File: src/rtl/mem_access_pkg.sv
// Shared types and helpers for the memory-access pipeline stage.
package mem_access_pkg;

    localparam int BE_WIDTH = 4;

    typedef enum logic [1:0] {
        MEM_BYTE = 2'b00,
        MEM_HALF = 2'b01,
        MEM_WORD = 2'b10
    } mem_size_t;

    typedef enum logic {
        MA_IDLE   = 1'b0,
        MA_ACCESS = 1'b1
    } ma_state_t;

    // The reserved encoding 2'b11 behaves as a word access.
    function automatic mem_size_t decode_size(input logic [1:0] size);
        case (size)
            2'b00:   return MEM_BYTE;
            2'b01:   return MEM_HALF;
            default: return MEM_WORD;
        endcase
    endfunction

    function automatic logic addr_misaligned(input mem_size_t size, input logic [1:0] addr);
        case (size)
            MEM_HALF: return addr[0];
            MEM_WORD: return addr != 2'b00;
            default:  return 1'b0;
        endcase
    endfunction

endpackage

File: src/rtl/mem_load_align.sv
// Extracts the addressed byte/half/word from a bus read word and extends it.
module mem_load_align
    import mem_access_pkg::*;
#(
    parameter int DATA_WIDTH = 32
) (
    input  logic [DATA_WIDTH-1:0] rdata,
    input  logic [1:0]            addr,
    input  mem_size_t             size,
    input  logic                  is_unsigned,
    output logic [DATA_WIDTH-1:0] data
);

    logic [DATA_WIDTH-1:0] shifted;

    always_comb begin
        shifted = rdata >> {addr, 3'b000};
        case (size)
            MEM_BYTE: data = {{(DATA_WIDTH-8){~is_unsigned & shifted[7]}}, shifted[7:0]};
            MEM_HALF: data = {{(DATA_WIDTH-16){~is_unsigned & shifted[15]}}, shifted[15:0]};
            default:  data = shifted;
        endcase
    end

endmodule

File: src/rtl/mem_access_stage.sv
// Memory-access stage: single-outstanding req/ack data-memory port, upstream
// stall while an access is pending, registered result towards write-back.
module mem_access_stage
    import mem_access_pkg::*;
#(
    parameter int DATA_WIDTH     = 32,
    parameter int ADDR_WIDTH     = 32,
    parameter int REG_ADDR_WIDTH = 5
) (
    input  logic                      i_clk,
    input  logic                      i_reset_n,
    input  logic                      i_IE_valid,
    input  logic [DATA_WIDTH-1:0]     i_IE_result,
    input  logic [DATA_WIDTH-1:0]     i_IE_data_write,
    input  logic [REG_ADDR_WIDTH-1:0] i_IE_rd_addr,
    input  logic                      i_ctrl_mem_read,
    input  logic                      i_ctrl_mem_write,
    input  logic [1:0]                i_ctrl_mem_size,
    input  logic                      i_ctrl_mem_unsigned,
    input  logic                      i_ctrl_reg_write,
    output logic                      o_MA_stall,
    output logic                      o_dmem_req,
    output logic                      o_dmem_we,
    output logic [ADDR_WIDTH-1:0]     o_dmem_addr,
    output logic [DATA_WIDTH-1:0]     o_dmem_wdata,
    output logic [BE_WIDTH-1:0]       o_dmem_be,
    input  logic                      i_dmem_ack,
    input  logic [DATA_WIDTH-1:0]     i_dmem_rdata,
    output logic                      o_MA_valid,
    output logic [DATA_WIDTH-1:0]     o_MA_result,
    output logic [REG_ADDR_WIDTH-1:0] o_MA_rd_addr,
    output logic                      o_MA_reg_write,
    output logic                      o_MA_misaligned
);

    ma_state_t                 state, state_next;
    mem_size_t                 size_in, size_q;
    logic                      is_mem, misaligned;
    logic                      accept, start_access, accept_direct, mem_done, out_busy;
    logic [BE_WIDTH-1:0]       be_in, be_q;
    logic [DATA_WIDTH-1:0]     wdata_in, wdata_q, load_data, mem_result;
    logic [ADDR_WIDTH-1:0]     addr_q;
    logic [REG_ADDR_WIDTH-1:0] rd_q;
    logic                      we_q, unsigned_q, reg_write_q;

    // A non-memory result accepted on an ack cycle collides with the load/store
    // result for the same edge; it waits here for one cycle, keeping order.
    logic                      pend_valid, pend_reg_write, pend_misaligned;
    logic [DATA_WIDTH-1:0]     pend_result;
    logic [REG_ADDR_WIDTH-1:0] pend_rd;

    always_comb begin
        size_in    = decode_size(i_ctrl_mem_size);
        is_mem     = i_ctrl_mem_read | i_ctrl_mem_write;
        misaligned = is_mem && addr_misaligned(size_in, i_IE_result[1:0]);
        case (size_in)
            MEM_BYTE: begin
                be_in    = BE_WIDTH'(4'b0001) << i_IE_result[1:0];
                wdata_in = {4{i_IE_data_write[7:0]}};
            end
            MEM_HALF: begin
                be_in    = BE_WIDTH'(4'b0011) << {i_IE_result[1], 1'b0};
                wdata_in = {2{i_IE_data_write[15:0]}};
            end
            default: begin
                be_in    = '1;
                wdata_in = i_IE_data_write;
            end
        endcase
    end

    always_ff @(posedge i_clk or negedge i_reset_n) begin
        if (!i_reset_n) state <= MA_IDLE;
        // NOTE: state is updated with <= so every flop samples pre-edge values.
        else            state <= state_next;
    end

    always_comb begin
        // NOTE: every output gets a default first, so no path can infer a latch.
        state_next = state;
        accept     = 1'b0;
        mem_done   = 1'b0;
        o_MA_stall = 1'b0;
        o_dmem_req = 1'b0;
        case (state)
            MA_IDLE: accept = i_IE_valid;
            MA_ACCESS: begin
                o_dmem_req = 1'b1;
                mem_done   = i_dmem_ack;
                o_MA_stall = ~i_dmem_ack;
                accept     = i_IE_valid & i_dmem_ack;
                if (i_dmem_ack) state_next = MA_IDLE;
            end
            default: state_next = MA_IDLE;
        endcase
        start_access  = accept & is_mem & ~misaligned;
        accept_direct = accept & ~start_access;
        if (start_access) state_next = MA_ACCESS;
    end

    // NOTE: the access registers are reset too, so the bus outputs read 0 in reset.
    always_ff @(posedge i_clk or negedge i_reset_n) begin
        if (!i_reset_n) begin
            addr_q      <= '0;
            wdata_q     <= '0;
            be_q        <= '0;
            we_q        <= 1'b0;
            size_q      <= MEM_BYTE;
            unsigned_q  <= 1'b0;
            rd_q        <= '0;
            reg_write_q <= 1'b0;
        end else if (start_access) begin
            addr_q      <= i_IE_result[ADDR_WIDTH-1:0];
            wdata_q     <= wdata_in;
            be_q        <= be_in;
            we_q        <= i_ctrl_mem_write;
            size_q      <= size_in;
            unsigned_q  <= i_ctrl_mem_unsigned;
            rd_q        <= i_IE_rd_addr;
            reg_write_q <= i_ctrl_reg_write;
        end
    end

    assign o_dmem_we    = we_q;
    assign o_dmem_addr  = {addr_q[ADDR_WIDTH-1:2], 2'b00};
    assign o_dmem_wdata = wdata_q;
    assign o_dmem_be    = be_q;

    mem_load_align #(.DATA_WIDTH(DATA_WIDTH)) u_load_align (
        .rdata       (i_dmem_rdata),
        .addr        (addr_q[1:0]),
        .size        (size_q),
        .is_unsigned (unsigned_q),
        .data        (load_data)
    );

    assign mem_result = we_q ? DATA_WIDTH'(addr_q) : load_data;
    assign out_busy   = mem_done | pend_valid;

    always_ff @(posedge i_clk or negedge i_reset_n) begin
        if (!i_reset_n) begin
            o_MA_valid      <= 1'b0;
            o_MA_result     <= '0;
            o_MA_rd_addr    <= '0;
            o_MA_reg_write  <= 1'b0;
            o_MA_misaligned <= 1'b0;
            pend_valid      <= 1'b0;
            pend_result     <= '0;
            pend_rd         <= '0;
            pend_reg_write  <= 1'b0;
            pend_misaligned <= 1'b0;
        end else begin
            o_MA_valid <= 1'b0;
            if (mem_done) begin
                o_MA_valid      <= 1'b1;
                o_MA_result     <= mem_result;
                o_MA_rd_addr    <= rd_q;
                o_MA_reg_write  <= reg_write_q & ~we_q;
                o_MA_misaligned <= 1'b0;
            end else if (pend_valid) begin
                o_MA_valid      <= 1'b1;
                o_MA_result     <= pend_result;
                o_MA_rd_addr    <= pend_rd;
                o_MA_reg_write  <= pend_reg_write;
                o_MA_misaligned <= pend_misaligned;
            end else if (accept_direct) begin
                o_MA_valid      <= 1'b1;
                o_MA_result     <= i_IE_result;
                o_MA_rd_addr    <= i_IE_rd_addr;
                o_MA_reg_write  <= i_ctrl_reg_write & ~misaligned;
                o_MA_misaligned <= misaligned;
            end

            if (accept_direct && out_busy) begin
                pend_valid      <= 1'b1;
                pend_result     <= i_IE_result;
                pend_rd         <= i_IE_rd_addr;
                pend_reg_write  <= i_ctrl_reg_write & ~misaligned;
                pend_misaligned <= misaligned;
            end else if (!mem_done) begin
                pend_valid      <= 1'b0;
            end
        end
    end

endmodule
File: config.mk
export PLATFORM = asap7
export DESIGN_NAME = mem_access_stage
export DESIGN_NICKNAME = d
export VERILOG_FILES = /design/src/rtl/mem_access_pkg.sv /design/src/rtl/mem_load_align.sv /design/src/rtl/mem_access_stage.sv
export SDC_FILE = /design/constraint.sdc
export NUM_CORES = 1
export LEC_CHECK = 0
export BUFFER_PORTS_ARGS = -buffer_cell BUFx2_ASAP7_75t_R
export CORE_MARGIN = 1.5
export CORE_UTILIZATION = 40
export CORNER = TC
export CTS_CLUSTER_SIZE = 24
export DETAILED_ROUTE_END_ITERATION = 10
export PLACE_DENSITY = 0.59
export SYNTH_ARGS = -nofsm -noshare
export SYNTH_HDL_FRONTEND = slang
export SYNTH_SLANG_ARGS = --single-unit
export TNS_END_PERCENT = 20
File: constraint.sdc
# times in ps, capacitances in fF
create_clock -name i_clk -period 390 [get_ports i_clk]
set_input_delay 78 -clock i_clk [delete_from_list [all_inputs] [get_ports i_clk]]
set_output_delay 78 -clock i_clk [all_outputs]
set_load 3 [all_outputs]
==> results.md, run 1 <==
- Mapped cell area: 134.2 um2
- DIE WIDTH: 21.31 um
- Vias per std cell: 7.169
- Routed len/inst: roughly 2.5 um
- Leakage: 108.4 nW
- Rel. slew slack: 0.3785
- DP Wirelength: approximately 2.6 mm
- Initial DRT Pass Iterations: 4
- # DRC: 0
- Slew @ Worst Pin: 198.9 ps
- Hold slack: 13.57 ps
- Crit path kind: register to register
- Worst-path cell chain: INVx1 > AO211x2 > AO21x1 > AO31x2 > AO222x2
- Seq/Total Area, Yosys: 0.4493
- Footprint of the multi-input gates: 60.49 um2
- Max FO, Critical Path: 16
- H-tree depth: 4
- Setup Skew: 5.446 ps
- Leading area contributor after synthesis: DFFASRHQNx1
- DRT iter0 DRCs: approximately 220
- Class of the worst hold path: input pin to register
- Cells after synthesis: slightly below 1000
- Bufs and invs on worst path: 1
- Most numerous cell in the Yosys netlist: AO21x1
- Die area: 454.2 um2
- Critical-path top delay cell: AO21x1
- Yosys reg bits: 159
- Largest stage delay on the critical path: a little over 100 ps
- GRT Util Overall: 0.09637
- Pins over their slew limit: 0
- Final Critical Period: 355.2 ps
- Share of layout cells above drive strength 1: 0.3708
- Gr ovfl total: 0
- Maximum vdd ir drop: 3525 uV
- Storage element area: 60.27 um2
- Power Density: 12100 nW/um2
- M3 wire length: 1.677 mm
- Post-synthesis async set-or-reset flop share: 1.000
- Initial Util: 0.4063
- CP top delay family: compound AO/OA/AOI/OAI gates
- Number of global-route vias before repair: approximately 9200
- YS warnings: 1
- CTS clk-pin slew, worst paths: 17 ps
- Max cap viols: 0
- Critical path arrival: 421 ps
- Share of the synthesized area in the top cell type: 0.4493
- Layout Nets: 1406
- Unrepaired setup endpoints after global routing: false
- CP required: 456 ps
- Port bufs: 219
- Synth unique cells: 30
- Area Overhead vs Synth: 20.11%
- M2 WL: between 1 and 1.5 mm
- Post-CTS Resized: 0
- Syn Area/Cell: approximately 0.14 um2
- CTS tree: done
- Hold_buf cts: 0
- Outcome: complete, no violations
- Fin. Hold Viols: 0
- Core area: 330.2 um2
- FMAX: ~2800 MHz
- Setup TNS: 0 ps
- Leading register cell type out of synthesis: DFFASRHQNx1
- Site row count: 67
- WL M4: approximately 370 um
- CTS Buf Count: 17
- Antenna-violating nets left: 0
- Most frequent cells after synthesis: 190 x AO21x1, 159 x DFFASRHQNx1, 127 x INVx1
- Later-pin clock latency in the skew report: 86 ps
- Final setup violation count: 0
- Fin crit share: 0.9109
- Die outline height: roughly 21 um
- Overall routed net length: 3.654 mm
- Largest cells by area after synthesis: DFFASRHQNx1 45%, AO21x1 12%, NOR2x1 5.3%
- Worst Setup Start Kind: register
- Placer Congestion: 0.5745
- Count of boundary I/O pins: 222
- Diodes inserted: 0
- CTS Buffer Depth: 2
- Pin count of the biggest net entering global routing: 80
- Fillers: about 1800
- Global-route wire length before repair: about 5.5 mm
- Post-CTS Setup Repair Bufs: 0
- Clock root buffer: BUFx4
- Sink Count: 159
- Vias: 10340
- Worst Setup End Kind: register
[per-layer routing]
| layer | up-vias | track usage | share of wire |
|---|---|---|---|
| M3 | 667 | 0.1825 | 0.46 |
| M5 | 0 | 0.03414 | 0.049 |
| M1 | 3735 | - | - |
| M2 | 5765 | 0.2210 | 0.39 |
| M7 | - | 0 | 0 |
| M6 | 0 | 0 | 0 |
| M4 | 170 | 0.03722 | 0.10 |
[power by group]
group          internal (mW)  switching [mW]  total, mW
Combinational          0.346           0.414      0.760
Sequential             0.642          0.0870      0.729
Clock                  0.271           0.190      0.460
Total                   1.26           0.690       1.95
[per-stage QoR]
step	utilization	instances	power, mW	setup slack (ps)	cell area, um2
after CTS	0.4880	1442	1.963	30.38	161.1
after global routing	0.4880	1442	2.020	16.84	161.1
after global placement	0.4713	1410	1.498	47.95	155.6
after detailed placement	0.4713	1410	1.503	43.04	155.6
after floorplan	-	1141	1.322	87.40	141.1
final	0.4880	1442	1.949	34.76	161.1
[logic make-up after synthesis]
kind of cell	Yosys count	share of synthesized area
AOI/OAI and AO/OA	353	0.2946
buffers and inverters	230	0.09912
DFF	159	0.4493
other	2	0.0006521
and+or+nand+nor	238	0.1563
[sequential cells by signal (all words and copies together) (netlist names)]
name	count
state	1
o_dmem_wdata	32
o_MA_result	32
pend_valid	1
o_MA_misaligned	1
o_dmem_we	1
size_q	2
o_MA_rd_addr	5
o_dmem_be	4
pend_rd	5
addr_q	32
rd_q	5
o_MA_reg_write	1
pend_reg_write	1
pend_misaligned	1
reg_write_q	1
o_MA_valid	1
unsigned_q	1
pend_result	32
[area by class of cell]
type | instances | area share
Clock buffer | 27 | 0.03158
Clock inverter | 5 | 0.002715
Inverter | 128 | 0.03484
Multi-Input combinational cell | 591 | 0.3754
Sequential cell | 159 | 0.3741
Tap cell | 134 | 0.02425
Tie cell | 161 | 0.04371
Timing Repair Buffer | 237 | 0.1134
[cell usage in the layout (no fill, tap or decap), types with 15 or more instances in the layout]
cell           n
NAND2x1       28
AO21x1       190
AO31x2        18
OR3x1         17
INVx1        127
AO222x2       18
AOI21x1       21
OA21x2        32
AND3x1        15
NOR2x1        82
OA211x2       47
OR2x2         18
TIEHIx1      159
AND2x2        75
BUFx2        220
BUFx10        25
DFFASRHQNx1  159
[final timing paths]
kind,start,endpoint,slack (ps),depth (start not counted)
max in group asynchronous,i_reset_n,o_dmem_wdata[9]$_DFFE_PN0P_,247,2
min reg2reg,o_dmem_wdata[16]$_DFFE_PN0P_,o_dmem_wdata[16]$_DFFE_PN0P_,58,1
max,addr_q[0]$_DFFE_PN0P_,o_MA_result[28]$_DFFE_PN0P_,35,5
max reg2reg,addr_q[0]$_DFFE_PN0P_,o_MA_result[28]$_DFFE_PN0P_,35,5
min,i_ctrl_reg_write,reg_write_q$_DFFE_PN0P_,14,2
min in group asynchronous,i_reset_n,addr_q[11]$_DFFE_PN0P_,14,1
No activity file was read; power rests on OpenSTA's default activity.
==> run 2: changes to the inputs <==
--- a/config.mk
+++ b/config.mk
@@ -5,6 +5,7 @@
 export SDC_FILE = /design/constraint.sdc
 export NUM_CORES = 1
 export LEC_CHECK = 0
+export ABC_AREA = 1
 export BUFFER_PORTS_ARGS = -buffer_cell BUFx2_ASAP7_75t_R
 export CORE_MARGIN = 1.5
 export CORE_UTILIZATION = 40
==> constraint.sdc (replaced) <==
# times in ps, capacitances in fF
create_clock -name i_clk -period 440 [get_ports i_clk]
set_input_delay 88 -clock i_clk [delete_from_list [all_inputs] [get_ports i_clk]]
set_output_delay 88 -clock i_clk [all_outputs]
set_load 3 [all_outputs]
==> run 2 against run 1 <==
Synthesized cell count grew 9.8%. Die area rose by 2.8%. Utilization fell by 0.44 points. Sequential cell count stayed put. Clock power decreased by 20%. Final area rose by 2.4%. Global-route usage is 0.56 points lower. Area after synthesis is 3.3% higher. Sequential power decreased by 9.5%. Wire length shrank 4.4%. Largest cell class unchanged.
==> results.md, run 2 <==
- Max cap viols: 0 (unchanged)
- Critical-path top delay cell: DFFASRHQNx1 (was AO21x1)
- DIE WIDTH: 21.61 um (was 21.31 um)
- Site row count: 68 (was 67)
- Count of boundary I/O pins: 222 (unchanged)
- Worst Setup Start Kind: register (unchanged)
- YS warnings: 1 (unchanged)
- Most common cell after layout, fill and taps aside: BUFx2 (unchanged)
- Setup TNS: 0 ps (unchanged)
- Post-CTS Setup Repair Bufs: 0 (unchanged)
- Later-pin clock latency in the skew report: 86 ps (about the same)
- Most numerous cell in the Yosys netlist: AO21x1 (unchanged)
- Worst Setup End Kind: primary output (was register)
- RR Endpoint: pend_result[30]$_DFFE_PN0P_ (was o_MA_result[28]$_DFFE_PN0P_)
- Cell Area, Placed: 159.9 um2 (was 155.6 um2)
- Power Density: 10370 nW/um2 (was 12100 nW/um2)
- Pins over their slew limit: 0 (unchanged)
- DP Wirelength: 2.646 mm (was 2.649 mm)
- Reg2Reg Setup Slack: 98 ps (was 35 ps)
- Fillers: 1891 (was 1848)
- Global-route wire length before repair: 5.263 mm (was 5.461 mm)
- Final Critical Period: 367.0 ps
- Syn Area/Cell: 0.1285 um2 (was 0.1366 um2)
- Area Overhead vs Synth: 19.02% (was 20.11%)
- Seq/Total Area, Yosys: 0.4350 (was 0.4493)
- Clock root buffer: BUFx4 (unchanged)
- Final setup violation count: 0 (unchanged)
- Leading register cell type out of synthesis: DFFASRHQNx1 (unchanged)
- Bufs and invs on worst path: 3 (was 1)
- Fin crit share: 0.8340
- Pin count of the biggest net entering global routing: 72 (was 80)
- Setup Skew: 5.199 ps (was 5.446 ps)
- # DRC: 0 (unchanged)
- Routed len/inst: 2.262 um (was 2.534 um)
- Vias per std cell: 6.613 (was 7.169)
- Crit path kind: register to primary output (was register to register)
- Fin. Hold Viols: 0 (unchanged)
- Final Non-Filler Cells: 1544 (was 1442)
- Cells after synthesis: 1078 (was 982)
- Worst-path cell chain: INVx1 > BUFx3 > BUFx2 (was INVx1 > AO211x2 > AO21x1 > AO31x2 > AO222x2)
- Die outline height: 21.61 um (was 21.31 um)
- Outcome: complete, no violations (unchanged)
- Number of global-route vias before repair: 9313 (was 9157)
- Share of the synthesized area in the top cell type: 0.4350 (was 0.4493)
- Slew @ Worst Pin: 241.8 ps (was 198.9 ps)
- Synth unique cells: 28 (was 30)
- GRT Util Overall: 0.09073 (was 0.09637)
- Hold slack: 17.91 ps (was 13.57 ps)
- Leading cell types in the layout, fill and taps excluded: 219 x BUFx2, 199 x AO21x1, 196 x NOR2x1, 159 x DFFASRHQNx1, 159 x TIEHIx1 (was 220 x BUFx2, 190 x AO21x1, 159 x DFFASRHQNx1, 159 x TIEHIx1, 127 x INVx1)
- CTS Buf Count: 17 (unchanged)
- Post-CTS Resized: 0 (unchanged)
- Diodes inserted: 0 (unchanged)
- Layout Nets: 1506 (was 1406)
- Largest stage delay on the critical path: 61 ps (was 101 ps)
- Gr ovfl total: 0 (unchanged)
- Largest cells by area after synthesis: DFFASRHQNx1 43%, AO21x1 13%, NOR2x1 12% (was DFFASRHQNx1 45%, AO21x1 12%, NOR2x1 5.3%)
- H-tree depth: 4 (unchanged)
- Overall routed net length: 3.492 mm (was 3.654 mm)
- Critical path arrival: 279 ps (was 421 ps)
- CP required: 352 ps (was 456 ps)
- Mapped cell area: 138.6 um2 (was 134.2 um2)
- Initial Util: 0.4063 (about the same)
- Placer Congestion: 0.5959 (was 0.5745)
- Core area: 341.1 um2 (was 330.2 um2)
- Share of layout cells above drive strength 1: 0.2592 (was 0.3708)
- Initial DRT Pass Iterations: 5 (was 4)
- CTS clk-pin slew, worst paths: 17 ps (about the same)
- Leakage: 105.4 nW (was 108.4 nW)
- Rel. slew slack: 0.2442 (was 0.3785)
- Cells on worst reg2reg path: 6 (was 5)
- Most frequent cells after synthesis: 199 x AO21x1, 196 x NOR2x1, 159 x DFFASRHQNx1 (was 190 x AO21x1, 159 x DFFASRHQNx1, 127 x INVx1)
- CP top delay family: buffers and inverters (was compound AO/OA/AOI/OAI gates)
- Die area: 467.1 um2 (was 454.2 um2)
- Placed cell count: 1512 (was 1410)
- Class of the worst hold path: input pin to asynchronous set/reset pin (was input pin to register)
- Max FO, Critical Path: 15 (was 16)
- DRT iter0 DRCs: 224 (unchanged)
- Port bufs: 219 (unchanged)
- FMAX: 2725 MHz
- Post-synthesis async set-or-reset flop share: 1.000 (unchanged)
- Post-route cell area: 164.9 um2 (was 161.1 um2)
- CTS tree: done (unchanged)
- Unrepaired setup endpoints after global routing: false (unchanged)
- Vias: 10210 (was 10340)
- Tot Pwr: 1.710 mW (was 1.949 mW)
- Yosys reg bits: 159 (unchanged)
- Reg2reg start: pend_valid$_DFFE_PN0P_ (was addr_q[0]$_DFFE_PN0P_)
- CTS Buffer Depth: 2 (unchanged)
- Maximum vdd ir drop: 3297 uV (was 3525 uV)
- Hold_buf cts: 0 (unchanged)
- Leading area contributor after synthesis: DFFASRHQNx1 (unchanged)
- Antenna-violating nets left: 0 (unchanged)
- Sink Count: 159 (unchanged)
run 2: final cells by class:
cell class                 count  area, um2  area share
clock buffer                  20      3.791     0.02298
clock inverter                12      1.239    0.007514
inverter                     138      6.080     0.03686
multi-input combinational    679      64.27      0.3897
sequential                   159      60.27      0.3655
tap                          136      3.966     0.02405
tie                          161      7.042     0.04270
timing repair buffer         239      18.27      0.1108
run 2: worst reg2reg max path, delay by kind of cell (launching register included):
family | cells | stage delay [ps]
AO/OA/AOI/OAI | 1 | 24
buffers and inverters | 2 | 104
flip-flops | 1 | 61
AND/OR/NAND/NOR | 3 | 146
run 2: layer usage:
metal / GRT usage / vias up / share of wire / wire (um)
M7: 0 / - / 0 / 0
M6: 0 / 0 / 0 / 0
M5: 0.03071 / 0 / 0.048 / 167
M4: 0.03854 / 130 / 0.11 / 371
M3: 0.1750 / 585 / 0.47 / 1626
M2: 0.2024 / 5615 / 0.38 / 1327
M1: - / 3880 / - / -
run 2: power breakdown:
| part | internal (mW) | switching, mW |
|---|---|---|
| Combinational | 0.296 | 0.388 |
| Sequential | 0.561 | 0.0990 |
| Clock | 0.189 | 0.177 |
run 2: through the flow:
stage	worst slack (ps)	utilization
3_5_place_dp	77.67	0.4688
3_3_place_gp	76.62	0.4688
4_1_cts	69.36	0.4836
6_report	73.05	0.4836
5_1_grt	59.34	0.4836
2_1_floorplan	132.8	-
run 2: logic make-up after synthesis:
kind of cell	count (synthesis)	share of synthesized area
buf+inv	238	0.1006
compound gates	361	0.2596
other cells	2	0.0006313
flops	159	0.4350
simple gates	318	0.2042
run 2: how the worst max path moves through the flow:
| stage | cells past startpoint | from | slack, ps | endpoint |
|---|---|---|---|---|
| floorplan | 9 | i_ctrl_mem_size[1] | 133 | o_MA_result[10]$_DFFE_PN0P_ |
| detailed placement | 7 | i_ctrl_mem_size[1] | 78 | o_dmem_wdata[28]$_DFFE_PN0P_ |
| global route | 3 | o_dmem_we$_DFFE_PN0P_ | 59 | o_dmem_we |
| CTS | 3 | o_dmem_we$_DFFE_PN0P_ | 69 | o_dmem_we |
| finish | 3 | o_dmem_we$_DFFE_PN0P_ | 73 | o_dmem_we |
| global placement | 7 | i_ctrl_mem_size[1] | 77 | o_dmem_wdata[27]$_DFFE_PN0P_ |
==> run 3: changes to the inputs <==
--- a/config.mk
+++ b/config.mk
@@ -12,7 +12,7 @@
 export CORNER = TC
 export CTS_CLUSTER_SIZE = 24
 export DETAILED_ROUTE_END_ITERATION = 10
-export PLACE_DENSITY = 0.59
+export PLACE_DENSITY = 0.61
 export SYNTH_ARGS = -nofsm -noshare
 export SYNTH_HDL_FRONTEND = slang
 export SYNTH_SLANG_ARGS = --single-unit
==> constraint.sdc (replaced) <==
# times in ps, capacitances in fF
create_clock -name i_clk -period 300 [get_ports i_clk]
set_input_delay 60 -clock i_clk [delete_from_list [all_inputs] [get_ports i_clk]]
set_output_delay 60 -clock i_clk [all_outputs]
set_load 3 [all_outputs]
==> run 3 against run 2 <==
Cell count increased by 5.2%. Clock skew increased by 1.2 ps. Clock power increased by 58%. Sequential share of layout area decreased by 1.6 points. Sequential power increased by 47%. Utilization increased by 2.2 points. Hold slack got worse by 9.1 ps. Critical path depth increased by 4.
==> results.md, run 3 (synthesis gave the netlist of run 2 again) <==
- Rel. slew slack: 0.5948 (was 0.2442)
- Leading cell types in the layout, fill and taps excluded: 267 x BUFx2, 199 x AO21x1, 196 x NOR2x1, 159 x DFFASRHQNx1, 159 x TIEHIx1 (was 219 x BUFx2, 199 x AO21x1, 196 x NOR2x1, 159 x DFFASRHQNx1, 159 x TIEHIx1)
- Hold slack: 8.830 ps (was 17.91 ps)
- Port bufs: 219 (unchanged)
- Most common cell on crit path: NOR2x1
- Setup Skew: 6.414 ps (was 5.199 ps)
- Diodes inserted: 0 (unchanged)
- Crit path kind: register to register (was register to primary output)
- Routed len/inst: 2.165 um (was 2.262 um)
- Final Non-Filler Cells: 1624 (was 1544)
- Critical path arrival: 359 ps (was 279 ps)
- Final setup violation count: 0 (unchanged)
- Fillers: 1913 (was 1891)
- Cell Area, Placed: 163.4 um2 (was 159.9 um2)
- H-tree depth: 4 (unchanged)
- Fin crit share: 0.9768
- Max FO, Critical Path: 49 (was 15)
- Fin. Hold Viols: 0 (unchanged)
- DRT iter0 DRCs: 164 (was 224)
- GRT M3 Usage: 0.1760 (was 0.1750)
- Placed cell count: 1542 (was 1512)
- Worst Setup Start Kind: register (unchanged)
- Worst-path cell chain: BUFx3 > OA21x2 > OAI21x1 > NOR2x1 > BUFx10 > NOR2x1 > AO21x1 (was INVx1 > BUFx3 > BUFx2)
- Gr ovfl total: 0 (unchanged)
- Initial DRT Pass Iterations: 4 (was 5)
- Pin count of the biggest net entering global routing: 50 (was 72)
- Antenna-violating nets left: 0 (unchanged)
- Sink Count: 159 (unchanged)
- Layout Nets: 1587 (was 1506)
- Overall routed net length: 3.516 mm (was 3.492 mm)
- Vias per std cell: 6.492 (was 6.613)
- DP Wirelength: 2.730 mm (was 2.646 mm)
- Post-route setup slack: 6.970 ps (was 73.05 ps)
- Area Overhead vs Synth: 24.53% (was 19.02%)
- Placer Congestion: 0.5839 (was 0.5959)
- CTS tree: done (unchanged)
- Initial Util: 0.4063 (unchanged)
- Reg2Reg Setup Slack: 7 ps (was 98 ps)
- Share of layout cells above drive strength 1: 0.3004 (was 0.2592)
- Tot Pwr: 2.588 mW (was 1.710 mW)
- Later-pin clock latency in the skew report: 87 ps (was 86 ps)
- Die outline height: 21.61 um (unchanged)
- # DRC: 0 (unchanged)
- Worst slack, placed: -2.868 ps (was 77.67 ps)
- Unrepaired setup endpoints after global routing: true (was false)
- Class of the worst hold path: input pin to register (was input pin to asynchronous set/reset pin)
- Worst Setup End Kind: register (was primary output)
- Vias: 10540 (was 10210)
- Power Density: 15000 nW/um2 (was 10370 nW/um2)
- Die area: 467.1 um2 (unchanged)
- Final Critical Period: slightly below 300 ps
- Post-route cell area: 172.6 um2 (was 164.9 um2)
- CP top delay family: flip-flops (was buffers and inverters)
- Layer with the highest usage: M2 (unchanged)
- FMAX: about 3400 MHz
- Bufs and invs on worst path: 2 (was 3)
- Site row count: 68 (unchanged)
- Storage element area: 60.27 um2 (unchanged)
- Footprint of the multi-input gates: 64.33 um2 (was 64.27 um2)
- GR Layer Usage M2: 0.2083 (was 0.2024)
- Most common cell after layout, fill and taps aside: BUFx2 (unchanged)
- CTS Buffer Depth: 2 (unchanged)
- Critical-path top delay cell: DFFASRHQNx1 (unchanged)
- Global-route wire length before repair: 5.318 mm (was 5.263 mm)
- Number of global-route vias before repair: 9617 (was 9313)
- Core area: 341.1 um2 (unchanged)
- Leakage: 116.2 nW (was 105.4 nW)
- Slew @ Worst Pin: 129.7 ps (was 241.8 ps)
- Global Route M4 Usage: 0.03913 (was 0.03854)
- Maximum vdd ir drop: 5269 uV (was 3297 uV)
- CTS clk-pin slew, worst paths: 17 ps (about the same)
- DIE WIDTH: 21.61 um (unchanged)
- Max cap viols: 0 (unchanged)
- GRT Util Overall: 0.09142 (was 0.09073)
- CP required: 366 ps (was 352 ps)
- Pins over their slew limit: 0 (unchanged)
- CTS Buf Count: 17 (unchanged)
- Outcome: complete, no violations (unchanged)
- Clock root buffer: BUFx4 (unchanged)
- Largest stage delay on the critical path: 67 ps (was 61 ps)
- Count of boundary I/O pins: 222 (unchanged)
[run 3: cell type report]
type,instances,area share
flip-flops and latches,159,0.3493
inverters,138,0.03540
well taps,136,0.02298
clock inverters,6,0.003042
clock buffers,25,0.02729
repair buffers,320,0.1484
multi-input cells,679,0.3728
tie cells,161,0.04081
[run 3: worst register-to-register path, stage delays in order, from the launching register on]
cell and delay, ps:
DFFASRHQNx1 67, BUFx3 27, OA21x2 29, OAI21x1 13, NOR2x1 22, BUFx10 35
NOR2x1 60, AO21x1 20
[run 3: where the power goes]
group	internal [mW]	switching (mW)	total (mW)
Combinational	0.463	0.578	1.04
Clock	0.329	0.248	0.578
Sequential	0.823	0.145	0.968
[run 3: per-layer routing]
metal  wire length (um)  part of all wire
M7                    0                 0
M5                  146             0.042
M2                 1359              0.39
M4                  390              0.11
M6                    0                 0
M3                 1619              0.46
[run 3: timing repair]
action / CTS / global route
hold endpoints to repair: 114 / 1
resized for setup: 5 / 1
cloned: 0 / 0
setup endpoints to repair: 2 / 3
setup buffers: 1 / 2
hold buffers: 47 / 1
pin swaps: 0 / 0
[run 3: final timing paths]
path,from,to,cells after the start
min in group asynchronous,i_reset_n,addr_q[17]$_DFFE_PN0P_,3
worst min register to register,size_q[0]$_DFFE_PN0P_,size_q[0]$_DFFE_PN0P_,1
worst max register to register,state$_DFF_PN0_,addr_q[17]$_DFFE_PN0P_,7
worst max-delay path,state$_DFF_PN0_,addr_q[17]$_DFFE_PN0P_,7
max in group asynchronous,i_reset_n,pend_result[7]$_DFFE_PN0P_,4
worst min-delay path,i_dmem_ack,state$_DFF_PN0_,3
[run 3: through the flow]
step | setup TNS [ps] | utilization
2_1_floorplan | 0 | -
3_3_place_gp | 0 | 0.4791
3_5_place_dp | -10.70 | 0.4791
4_1_cts | 0 | 0.5050
5_1_grt | -0.3084 | 0.5059
6_report | 0 | 0.5059
